$ cat config.mk
export PLATFORM = ihp-sg13g2
export DESIGN_NAME = option_queue_flat
export DESIGN_NICKNAME = d
export VERILOG_FILES = /design/src/rtl/option_queue_if.sv /design/src/rtl/option_queue.sv /design/src/flat_wrapper.sv
export SDC_FILE = /design/constraint.sdc
export NUM_CORES = 1
export LEC_CHECK = 0
export BUFFER_PORTS_ARGS = -buffer_cell sg13g2_buf_2
export CORE_MARGIN = 22
export CORE_UTILIZATION = 55
export CTS_BUF_LIST = sg13g2_buf_16
export CTS_CLUSTER_DIAMETER = 120
export DETAILED_ROUTE_END_ITERATION = 10
export PLACE_DENSITY = 0.78
export SLEW_MARGIN = 20
export SYNTH_ARGS = -nofsm -noshare
export SYNTH_HDL_FRONTEND = slang
export SYNTH_SLANG_ARGS = --single-unit
$ cat constraint.sdc
create_clock -name clk_i -period 1.6 [get_ports clk_i]
set_clock_uncertainty 0.2 [all_clocks]
set_input_delay 0.08 -clock clk_i [delete_from_list [all_inputs] [get_ports clk_i]]
set_output_delay 0.08 -clock clk_i [all_outputs]
set_load 0.005 [all_outputs]
$ cat src/rtl/option_queue_if.sv
// option_queue_if: Option input word, pop strobe and head/status outputs (drop_count_o only with OPTION_QUEUE_DROP_COUNT_EN)
interface option_queue_if #(parameter int W = 16, parameter int DEPTH = 4);
  logic [W:0] in_i;
  logic pop_i;
  logic [W:0] output__;
  logic [$clog2(DEPTH):0] count_o;
  logic full_o;
`ifdef OPTION_QUEUE_DROP_COUNT_EN
  logic [15:0] drop_count_o;
  modport master (output in_i, pop_i, input output__, count_o, full_o, drop_count_o);
  modport slave (input in_i, pop_i, output output__, count_o, full_o, drop_count_o);
`else
  modport master (output in_i, pop_i, input output__, count_o, full_o);
  modport slave (input in_i, pop_i, output output__, count_o, full_o);
`endif
endinterface

$ cat src/rtl/option_queue.sv
// option_queue: circular queue of Some payloads with Option-word head; OPTION_QUEUE_DROP_COUNT_EN adds a saturating drop counter
module option_queue #(
  parameter int W = 16,
  parameter int DEPTH = 4
) (
  input logic clk_i,
  input logic rst_n_i,
  option_queue_if.slave q
);
  localparam int AW = $clog2(DEPTH);
  localparam int CW = AW + 1;
  logic [W-1:0] mem_q [DEPTH];
  logic [AW-1:0] wp_q, wp_d, rp_q, rp_d;
  logic [CW-1:0] cnt_q, cnt_d;
  logic full, pop_ok, push_req, push_ok;
  always_comb begin
    full = cnt_q == CW'(DEPTH);
    push_req = !q.in_i[W];
    pop_ok = q.pop_i && cnt_q != '0;
    push_ok = push_req && (!full || pop_ok);
    wp_d = push_ok ? wp_q + 1'b1 : wp_q;
    rp_d = pop_ok ? rp_q + 1'b1 : rp_q;
    cnt_d = cnt_q + CW'(push_ok) - CW'(pop_ok);
    q.output__ = cnt_q == '0 ? {1'b1, {W{1'b0}}} : {1'b0, mem_q[rp_q]};
    q.count_o = cnt_q;
    q.full_o = full;
  end
  always_ff @(posedge clk_i) begin
    if (!rst_n_i) begin
      wp_q <= '0;
      rp_q <= '0;
      cnt_q <= '0;
    end else begin
      wp_q <= wp_d;
      rp_q <= rp_d;
      cnt_q <= cnt_d;
    end
  end
  always_ff @(posedge clk_i) begin
    if (rst_n_i && push_ok) mem_q[wp_q] <= q.in_i[W-1:0];
  end
`ifdef OPTION_QUEUE_DROP_COUNT_EN
  logic [15:0] drop_q, drop_d;
  always_comb begin
    drop_d = (push_req && !push_ok && drop_q != 16'hFFFF) ? drop_q + 16'd1 : drop_q;
    q.drop_count_o = drop_q;
  end
  always_ff @(posedge clk_i) begin
    if (!rst_n_i) drop_q <= '0;
    else drop_q <= drop_d;
  end
`endif
endmodule

$ cat src/flat_wrapper.sv
// flat-port wrapper written by rule: the top's interface ports become plain ports
module option_queue_flat 
#(
  parameter int W = 16,
  parameter int DEPTH = 4
)
  (clk_i, rst_n_i, q_in_i, q_pop_i, q_output__, q_count_o, q_full_o);
  option_queue_if #(.W(W), .DEPTH(DEPTH)) q_i ();
  input logic clk_i;
  input logic rst_n_i;
  input wire logic [$bits(q_i.in_i)-1:0] q_in_i;
  input wire logic [$bits(q_i.pop_i)-1:0] q_pop_i;
  output wire logic [$bits(q_i.output__)-1:0] q_output__;
  output wire logic [$bits(q_i.count_o)-1:0] q_count_o;
  output wire logic [$bits(q_i.full_o)-1:0] q_full_o;
  assign q_i.in_i = q_in_i;
  assign q_i.pop_i = q_pop_i;
  assign q_output__ = q_i.output__;
  assign q_count_o = q_i.count_o;
  assign q_full_o = q_i.full_o;
  option_queue #(.W(W), .DEPTH(DEPTH)) u_core (.clk_i(clk_i), .rst_n_i(rst_n_i), .q(q_i));
endmodule
==> results by group, run 1 <==
Placement
  • Post-DP HPWL: 7390 um
  • Port bufs: 40
  • Placed cells: 344
  • Gp weighted congestion: 0.489

Worst setup path
  • Slowest CP cell: dlygate4sd3_1
  • Required time worst endpoint: 1490 ps
  • Worst EP arrival: 1400 ps
  • Critical Path End Type: flop
  • Setup crit start kind: input pin
  • Critical path class: in -> reg
  • Max stage delay on crit path: 340 ps
  • Max Fanout on Critical Path: 6
  • Top delay family on crit path: buffers and inverters
  • Worst path cell trace: dlygate4sd3_1, buf_2, nor2b_1, a21oi_1, and4_1, buf_1, mux2_1
  • Critical path buffer and inverter count: 3

Final layout
  • Ant. Diodes: 0
  • Share of layout cells above drive strength 1: 26.4%
  • Area Growth Syn to Fin: 32.6%
  • Final std cells w/o fill: 387
  • Layout net count: around 400

Routing
  • First-iteration detailed-routing DRC count: 115
  • Via count: about 2.1k
  • DRC Markers: 0
  • Vias/cell: 5.48
  • Final wirelength: 10000 um
  • Final ANT Viol Nets: 0
  • Drt wl/cell: 25.8 um
  • Number of detailed-routing iterations run before antenna repair: 4

Clocking
  • Worst skew pair latency: 210 ps
  • CTS Buf Count: 17
  • Clk pin slew, worst setup/hold paths: 20 ps
  • Clock Tree Root: buf_16
  • H-tree Lvls: 4
  • Maximum root-to-sink buffer count: 2
  • TritonCTS clock tree: built
  • Clock sink count: 73
  • Total setup buffers inserted after CTS: 0

Synthesis
  • Distinct cells, synth: 28
  • Seq/Total Area, Yosys: 57.9%
  • Synth warn: 1
  • #FFs+latches synth: 73
  • Syn Inst Count: about 220
  • Synthesized cell area: 6180 sq um
  • Mean Syn Cell Area: 27.7 sq um

STA
  • Worst slew pin tran: 222 ps
  • Final Max Tran Viols: 0
  • Max-fanout violation count: 1
  • Endpoints failing setup: 0
  • Setup tns final: 0 ps
  • Final Critical Period: between 1500 and 2000 ps
  • Max Fclk: 0.660 GHz
  • Hold Fails Final Rpt: 0
  • WHS: 115 ps
  • Final Cycle Share: 94.6%
  • RSZ-0062 raised after global routing: no
  • Worst slew margin: between 90% and 100%

Global routing
  • GRT overflow: 0
  • Initial antenna violation count: 0
  • Vias in the first global route: 2327
  • Pin count of the biggest net entering global routing: 17
  • GRT Util Overall: 6.62%
  • Global-route wire length before repair: 15700 um

Floorplan
  • Core footprint: 10800 sq um
  • I/O pin count: 41
  • Core Rows: 27
  • Die area: 22500 sq um
  • Die Y: 150 um
  • Die X: around 150 um
  • Starting density of the core: 57.4%
  • Well tap count: 0

Run status
  • Failing checks: max-fanout violations
  • Status: complete, but fails checks

Power
  • Static leakage: 233 nW
  • VDD IR max: 4.08 mV
  • P per Cell Area: 748 nW/um^2

Flow run
  • Max cap viols: 0

Hold path
  • Worst Hold Class: reg -> reg
==> where the power goes <==
part | switching, mW | internal (mW) | total [mW]
Clock | 0.605 | 1.54 | 2.15
Combinational | 0.211 | 0.522 | 0.734
Sequential | 0.166 | 3.08 | 3.25
==> path summary, 6_finish.rpt <==
path	startpoint	endpoint	slack, ps	cells past startpoint
max	q_pop_i	u_core.mem_q[1][0]	90	7
max reg2reg	u_core.q.count_o[2]	u_core.mem_q[1][0]	120	5
min	u_core.mem_q[3][7]	u_core.mem_q[3][7]	120	1
min reg2reg	u_core.mem_q[3][7]	u_core.mem_q[3][7]	120	1
==> metal layers <==
metal	wire [um]	part of all wire [%]	up-vias	track usage [%]
Metal5	0	0	-	0
Metal4	160	1.6	0	0
Metal3	3970	40	32	9.71
Metal2	5870	59	951	17.8
Metal1	-	-	1139	-
==> cells by family after synthesis <==
family | synth area share, %
multiplexers | 29.9
flip-flops | 57.9
AND/OR/NAND/NOR | 6.57
buffers and inverters | 3.26
AO/OA/AOI/OAI | 1.17
XOR/XNOR | 1.17
other | 0.117
==> cells in the final DEF (no fill, tap or decap), types with 2 or more instances in the layout <==
master / synthesis / routed
a21oi_1: 5 / 5
and2_1: 3 / 3
and4_1: 3 / 3
buf_1: 4 / 13
buf_16: 0 / 17
buf_2: 3 / 48
dfrbpq_1: 73 / 73
dlygate4sd3_1: 0 / 19
inv_1: 1 / 8
mux2_1: 34 / 34
mux2_2: 31 / 31
mux4_1: 16 / 16
nor2_1: 7 / 7
nor2b_1: 19 / 19
nor4_2: 2 / 2
tiehi: 1 / 73
xnor2_1: 4 / 4
==> Yosys cell counts <==
master | count | share of area (%)
dfrbpq_1 | 73 | 58
nor2_1 | 7 | 0.82
nand2_1 | 1 | 0.12
nand2b_1 | 1 | 0.15
a21oi_1 | 5 | 0.73
a21o_1 | 1 | 0.21
inv_1 | 1 | 0.088
tiehi | 1 | 0.12
xnor2_1 | 4 | 0.94
mux4_1 | 16 | 9.9
buf_4 | 1 | 0.23
a221oi_1 | 1 | 0.23
and2_1 | 3 | 0.44
nor4_2 | 2 | 0.70
buf_8 | 5 | 1.9
mux2_1 | 34 | 10
or2_1 | 1 | 0.15
nor2b_1 | 19 | 2.8
and4_1 | 3 | 0.70
inv_2 | 1 | 0.12
nor3_1 | 1 | 0.15
nor2_2 | 1 | 0.18
xor2_1 | 1 | 0.23
mux2_2 | 31 | 10
buf_1 | 4 | 0.47
nor4_1 | 1 | 0.18
buf_2 | 3 | 0.44
nand3b_1 | 1 | 0.21
==> worst register-to-register path: stages (launching register included) <==
cell and delay, ps:
dfrbpq_1 230, nor2b_1 120, a21oi_1 170, and4_1 240, buf_1 190, mux2_1 210
==> per-stage QoR <==
stage	worst slack (ps)	utilization, %	cell area (sq um)	total power, mW
after CTS	14.2	76.0	8190	6.16
after global placement	189	65.6	7070	3.94
final	85.7	76.0	8200	6.13
after detailed placement	154	65.6	7070	3.97
after global routing	8.76	76.0	8200	6.32
after floorplan	174	-	6700	3.76
==> flip-flops by register name (all words and copies together) (netlist names), named ones only <==
signal and count:
u_core.wp_q 2, u_core.rp_q 2, u_core.mem_q 64, u_core.q.count_o 3
==> layout make-up <==
cell class	count	area, sq um
sequential	73	3580
clock inverter	7	38.1
inverter	2	12.7
timing repair buffer	81	864
fill	408	2580
clock buffer	17	771
tie	73	530
multi-input combinational	134	2400
==> repair_timing <==
action,4_1_cts,5_1_grt
hold endpoints to repair,73,0
endpoints found under the setup margin,0,14
hold buffers,19,0
gates resized for setup,0,1
No activity file was read; power rests on OpenSTA's default activity.
==> run 2, diff against run 1 <==
Settings changed: CTS_BUF_LIST sg13g2_buf_16 to sg13g2_buf_8.
==> results by group, run 2 (same netlist as run 1, synthesis figures left out) <==
STA
  • Final Critical Period: 1470 ps (-46.5 ps)
  • Max-fanout violation count: 1 (unchanged)
  • Setup WS post-layout: 132 ps (+46.5 ps)
  • Final Cycle Share: 91.7% (-2.9 points)
  • Final Max Tran Viols: 0 (unchanged)
  • Max Fclk: 0.681 GHz (+3.2%)
  • RSZ-0062 raised after global routing: no
  • Worst slew pin tran: 221 ps (-0.450 ps)
  • Worst slew margin: 91.2% (about the same)
  • Hold Fails Final Rpt: 0 (unchanged)
  • Setup tns final: 0 ps (unchanged)
  • Endpoints failing setup: 0 (unchanged)

Floorplan
  • Die area: 22500 sq um (unchanged)
  • Core Rows: 27 (unchanged)
  • Well tap count: 0 (unchanged)
  • Die X: 150 um (unchanged)
  • I/O pin count: 41 (unchanged)
  • Core footprint: 10800 sq um (unchanged)
  • Starting density of the core: 57.4% (unchanged)
  • Die Y: 150 um (unchanged)

Routing
  • Metal4 WL post-DR: 105 um (-34%)
  • DRC Markers: 0 (unchanged)
  • WL Metal2: 5780 um (-1.6%)
  • Vias/cell: 5.47 (-0.33%)
  • Number of detailed-routing iterations run before antenna repair: 4 (unchanged)
  • Drt wl/cell: 25.4 um (-1.5%)
  • WL Metal3: 3970 um (about the same)
  • First-iteration detailed-routing DRC count: 100 (-13%)
  • Via count: 2115 (-0.33%)
  • Final ANT Viol Nets: 0 (unchanged)
  • Final wirelength: 9850 um (-1.5%)

Final layout
  • Share of layout cells above drive strength 1: 26.4% (unchanged)
  • Max FFs per register: 64 (unchanged)
  • Layout net count: 402 (unchanged)
  • Ant. Diodes: 0 (unchanged)
  • Largest Register: u_core.mem_q
  • Area Growth Syn to Fin: 26.6%
  • Fillers: 454 (+11%)
  • Most frequent cells in the layout: dfrbpq_1 (73), tiehi (73), buf_2 (48), mux2_1 (34), mux2_2 (31)

Clocking
  • Maximum root-to-sink buffer count: 2 (unchanged)
  • Total setup buffers inserted after CTS: 0 (unchanged)
  • H-tree Lvls: 4 (unchanged)
  • TritonCTS clock tree: built
  • Clk pin slew, worst setup/hold paths: 30 ps (about the same)
  • CTS Buf Count: 17 (unchanged)
  • Clock Tree Root: buf_8
  • Clock sink count: 73 (unchanged)
  • Worst skew pair latency: 230 ps (+20 ps)

Worst setup path
  • Critical path class: reg -> out
  • Critical Path End Type: primary output
  • Slowest CP cell: mux4_1
  • Max Fanout on Critical Path: 8 (+2)
  • Max stage delay on crit path: 290 ps (-50 ps)
  • Critical path buffer and inverter count: 2 (-1)
  • R2R depth: 5 (unchanged)
  • CP dominant cell by count: buf_2
  • Required time worst endpoint: 1320 ps (-170 ps)
  • Worst r2r src: u_core.q.count_o[2]
  • Crit. path cell count: 4 (-3)
  • Worst EP arrival: 1190 ps (-210 ps)
  • Setup crit start kind: flop
  • Top delay family on crit path: buffers and inverters
  • Worst path cell trace: buf_2, mux4_1, nor2b_1, buf_2

Hold path
  • Hold Path Stages: 1 (unchanged)
  • Worst Hold Class: reg -> reg
  • Hold Startpoint: u_core.mem_q[3][7]

Flow run
  • Max cap viols: 0 (unchanged)

Global routing
  • Vias in the first global route: 2324 (-0.13%)
  • Global-route wire length before repair: 15500 um (-1.0%)
  • Initial antenna violation count: 0 (unchanged)
  • GRT overflow: 0 (unchanged)
  • Pin count of the biggest net entering global routing: 17 (unchanged)
  • GRT Util Overall: 6.47% (-0.15 points)

Power
  • Static leakage: 242 nW (+3.6%)
  • VDD IR max: 8.28 mV (+100%)
  • P per Cell Area: 670 nW/um^2 (-10%)

Placement
  • Port bufs: 40 (unchanged)
  • Post-DP HPWL: 7390 um (unchanged)
  • Gp weighted congestion: 0.489 (unchanged)
  • Post-Place Worst Slack: 154 ps (unchanged)

Run status
  • Failing checks: max-fanout violations
  • Status: complete, but fails checks
[run 2: cell types whose count changed in the layout (fill, tap and decap cells not counted)]
cell    before  now
buf_16      17    0
buf_8        1   18
[run 2: layout make-up]
| cell class | instances | area [sq um] | area share (%) |
|---|---|---|---|
| clock buffers | 17 | 401 | 5.12 |
| inverters | 2 | 12.7 | 0.162 |
| repair buffers | 81 | 864 | 11.0 |
| flip-flops and latches | 73 | 3580 | 45.7 |
| clock inverters | 7 | 38.1 | 0.487 |
| multi-input cells | 134 | 2400 | 30.7 |
| tie cells | 73 | 530 | 6.77 |
[run 2: what timing repair did]
| item | CTS | global route |
|---|---|---|
| endpoints found under the hold margin | 73 | 0 |
| gates resized for setup | 1 | 0 |
| endpoints found under the setup margin | 1 | 0 |
| hold buffers | 19 | 0 |
[run 2: report_power, final]
part | total (mW) | switching, mW | internal [mW]
Combinational | 0.732 | 0.210 | 0.522
Sequential | 3.24 | 0.164 | 3.08
Clock | 1.27 | 0.484 | 0.785
[run 2: per-stage QoR]
step                hold slack, ps  std cells  cell area [sq um]  utilization (%)  power (mW)
floorplan                    -33.5        295               6700                -        3.76
global placement              72.9        344               7070             65.6        3.94
detailed placement            79.4        344               7070             65.6        3.97
CTS                            120        387               7830             72.6        5.28
global route                   131        387               7830             72.6        5.43
finish                         118        387               7830             72.6        5.24
[run 2: final timing paths]
kind	end	slack, ps
hold reg to reg	u_core.mem_q[3][7]	120
setup reg to reg	u_core.mem_q[3][2]	160
setup / recovery	q_output__[7]	130
hold / removal	u_core.mem_q[3][7]	120
[run 2: worst register-to-register path, delay by kind of cell, from the launching register on]
kind | cells | stage delay, ps
buf+inv | 1 | 160
flops | 1 | 230
compound gates | 1 | 150
simple gates | 2 | 400
mux | 1 | 170
[run 2: metal layers]
layer / vias to the layer above / share of wire, % / track usage [%]
Metal5: - / 0 / 0
Metal4: 0 / 1.1 / 0.0210
Metal3: 34 / 40 / 9.35
Metal2: 947 / 59 / 17.6
Metal1: 1134 / - / -
==> run 3, diff against run 2 <==
Settings changed: ABC_AREA set to 1, SLEW_MARGIN 20 to not set.
==> results by group, run 3 <==
STA
  • Setup WS post-layout: 113 ps (-18.9 ps)
  • RSZ-0062 raised after global routing: no
  • Hold Fails Final Rpt: 0 (unchanged)
  • Final Critical Period: 1490 ps (+18.9 ps)
  • Worst slew margin: 92.3% (+1.2 points)
  • Max-fanout violation count: 1 (unchanged)
  • Final Max Tran Viols: 0 (unchanged)
  • Endpoints failing setup: 0 (unchanged)
  • Worst slew pin tran: 192 ps (-28.9 ps)
  • Max Fclk: 0.673 GHz (-1.3%)
  • Final Cycle Share: 92.9% (+1.2 points)
  • Setup tns final: 0 ps (unchanged)

Floorplan
  • I/O pin count: 41 (unchanged)
  • Starting density of the core: 56.1% (-1.3 points)
  • Core Rows: 28 (+3.7%)
  • Die X: 152 um (+0.99%)
  • Die area: 23000 sq um (+2.0%)
  • Well tap count: 0 (unchanged)
  • Core footprint: 11300 sq um (+5.1%)
  • Die Y: 152 um (+0.99%)

Placement
  • Port bufs: 40 (unchanged)
  • Post-Place Worst Slack: 200 ps (+46.7 ps)
  • Post-DP HPWL: 8550 um (+16%)
  • Placed cell area: 7260 sq um (+2.7%)
  • Gp weighted congestion: 0.503 (+2.9%)

Flow run
  • Max cap viols: 0 (unchanged)

Routing
  • Final ANT Viol Nets: 0 (unchanged)
  • First-iteration detailed-routing DRC count: 155 (+55%)
  • Number of detailed-routing iterations run before antenna repair: 4 (unchanged)
  • WL Metal2: 6330 um (+9.6%)
  • Via count: 3049 (+44%)
  • Metal4 WL post-DR: 294 um (+180%)
  • Final wirelength: 11300 um (+15%)
  • Drt wl/cell: 19.8 um (-22%)
  • WL Metal3: 4720 um (+19%)
  • DRC Markers: 0 (unchanged)
  • Highest routed layer: Metal4
  • Vias/cell: 5.33 (-2.5%)

Clocking
  • Clock sink count: 73 (unchanged)
  • Maximum root-to-sink buffer count: 2 (unchanged)
  • Worst skew pair latency: 230 ps (about the same)
  • TritonCTS clock tree: built
  • H-tree Lvls: 4 (unchanged)
  • Clock Tree Root: buf_8
  • CTS Buf Count: 17 (unchanged)
  • Clk pin slew, worst setup/hold paths: 30 ps (about the same)

Synthesis
  • Synthesized cell area: 6360 sq um (+2.8%)
  • Most common cell in the netlist: o21ai_1
  • Area contributors post-synth: dfrbpq_1 (56%), o21ai_1 (12%), a21oi_1 (9.6%)
  • Syn Inst Count: 406 (+82%)
  • Dominant cell type by area after synthesis: dfrbpq_1
  • Distinct cells, synth: 20 (-29%)
  • Most used DFF post-synth: dfrbpq_1
  • Mean Syn Cell Area: 15.7 sq um (-44%)
  • Commonest cells post-synth: o21ai_1 (84), dfrbpq_1 (73), a21oi_1 (67), inv_1 (59), nand2_1 (47)
  • #FFs+latches synth: 73 (unchanged)
  • Seq/Total Area, Yosys: 56.3% (-1.6 points)
  • Post-synth top area share: 56.3% (-1.6 points)
  • Synth warn: 1 (unchanged)

Final layout
  • Area Growth Syn to Fin: 26.0%
  • Reg area: 3580 sq um (about the same)
  • Layout net count: 587 (+46%)
  • Share of layout cells above drive strength 1: 15.4% (-11 points)
  • Max FFs per register: 64 (unchanged)
  • Ant. Diodes: 0 (unchanged)
  • Final Cell Area: 8010 sq um (+2.3%)
  • Largest Register: u_core.mem_q
  • Fillers: 557 (+23%)
  • Most frequent cells in the layout: o21ai_1 (84), tiehi (73), dfrbpq_1 (72), a21oi_1 (67), inv_1 (66)
  • Commonest non-fill, non-tap cell in the layout: o21ai_1
  • Area of the multi-input gates: 2190 sq um (-9.1%)

Global routing
  • GRT Util Overall: 6.96% (+0.49 points)
  • Global-route wire length before repair: 18500 um (+19%)
  • GRT overflow: 0 (unchanged)
  • Vias in the first global route: 3087 (+33%)
  • Pin count of the biggest net entering global routing: 17 (unchanged)
  • Initial antenna violation count: 0 (unchanged)

Worst setup path
  • Max stage delay on crit path: 360 ps (+70 ps)
  • CP dominant cell by count: buf_2
  • R2R depth: 8 (+3)
  • Worst EP arrival: 1380 ps (+190 ps)
  • CP startpoint: q_pop_i
  • Slowest CP cell: dlygate4sd3_1
  • Worst path cell trace: dlygate4sd3_1, buf_2, inv_4, a21oi_2, nand2_2, nor3_2, buf_2, buf_1, nor2_1, a21oi_1
  • Worst R2R End: u_core.mem_q[0][5]
  • CP Capture Point: u_core.mem_q[0][5]
  • Max Fanout on Critical Path: 8 (unchanged)
  • Setup crit start kind: input pin
  • Crit. path cell count: 10 (+6)
  • R2r setup slk: 160 ps (about the same)
  • Required time worst endpoint: 1490 ps (+170 ps)
  • Critical Path End Type: flop
  • Top delay family on crit path: buffers and inverters
  • Critical path buffer and inverter count: 5 (+3)
  • Critical path class: in -> reg
  • Worst r2r src: u_core.q.count_o[0]

Power
  • P per Cell Area: 643 nW/um^2 (-4.0%)
  • Pwr Total: 5.15 mW (-1.8%)
  • Static leakage: 251 nW (+4.0%)
  • VDD IR max: 6.60 mV (-20%)

Run status
  • Status: complete, but fails checks
  • Failing checks: max-fanout violations

Hold path
  • Worst Hold Class: reg -> reg
  • Hold Startpoint: u_core.mem_q[2][1]
## run 3: changes by cell type after synthesis, sizes merged, moves of 5 or more
cell   delta
o21ai    +84
mux2     -65
a21oi    +63
nand2    +62
inv      +59
nor2b    -17
mux4     -16
nor2     +13
buf      +10
nor3      +5
## run 3: worst min path at each step
stage	end	depth (start not counted)
4_1_cts	u_core.mem_q[3][1]	2
2_1_floorplan	u_core.q.count_o[2]	2
5_1_grt	u_core.mem_q[3][12]	2
3_3_place_gp	u_core.mem_q[1][12]	3
6_report	u_core.mem_q[2][1]	2
3_5_place_dp	u_core.mem_q[1][13]	3
## run 3: per-layer routing
metal   vias to the layer above  GRT usage (%)
Metal2                     1350           18.3
Metal4                        0              0
Metal1                     1636              -
Metal5                        -              0
Metal3                       63           10.5
## run 3: cell type report
cell class                      instances  share of cell area (%)
Sequential cell                        73                    44.7
Multi-Input combinational cell        248                    27.3
Timing Repair Buffer                   93                    11.6
Tie cell                               73                    6.62
Clock buffer                           17                    5.01
Inverter                               61                    4.28
Clock inverter                          7                   0.476
## run 3: stage by stage
step,utilization [%],hold WS (ps),cells
floorplan,-,-34.2,478
global placement,64.1,49.1,529
detailed placement,64.1,57.3,529
CTS,70.7,92.6,572
global route,70.7,103,572
finish,70.7,92.2,572
## run 3: kinds of logic (layout without fill, tap and decap cells)
logic type,after synthesis,in the layout,share of synthesized area [%]
other cells,1,73,0.114
simple gates,96,96,12.6
buf+inv,84,178,9.22
flops,73,73,56.3
compound gates,152,152,21.8
## run 3: report_power, final
group          total, mW  switching [mW]  internal [mW]
registers           3.18           0.134           3.04
clock network       1.28           0.491          0.785
logic              0.696           0.401          0.295
## run 3: worst min-delay path, delay by kind of cell, from the launching register on
family | cells | cell delay, ps
AOI/OAI and AO/OA | 1 | 40
and+or+nand+nor | 1 | 40
DFF | 1 | 170
## run 3: what timing repair did
| action | in CTS | in global routing |
|---|---|---|
| hold buffers | 19 | 0 |
| setup buffers | 0 | 0 |
| endpoints found under the hold margin | 73 | 0 |
| resized for setup | 0 | 1 |
| setup endpoints to repair | 0 | 4 |
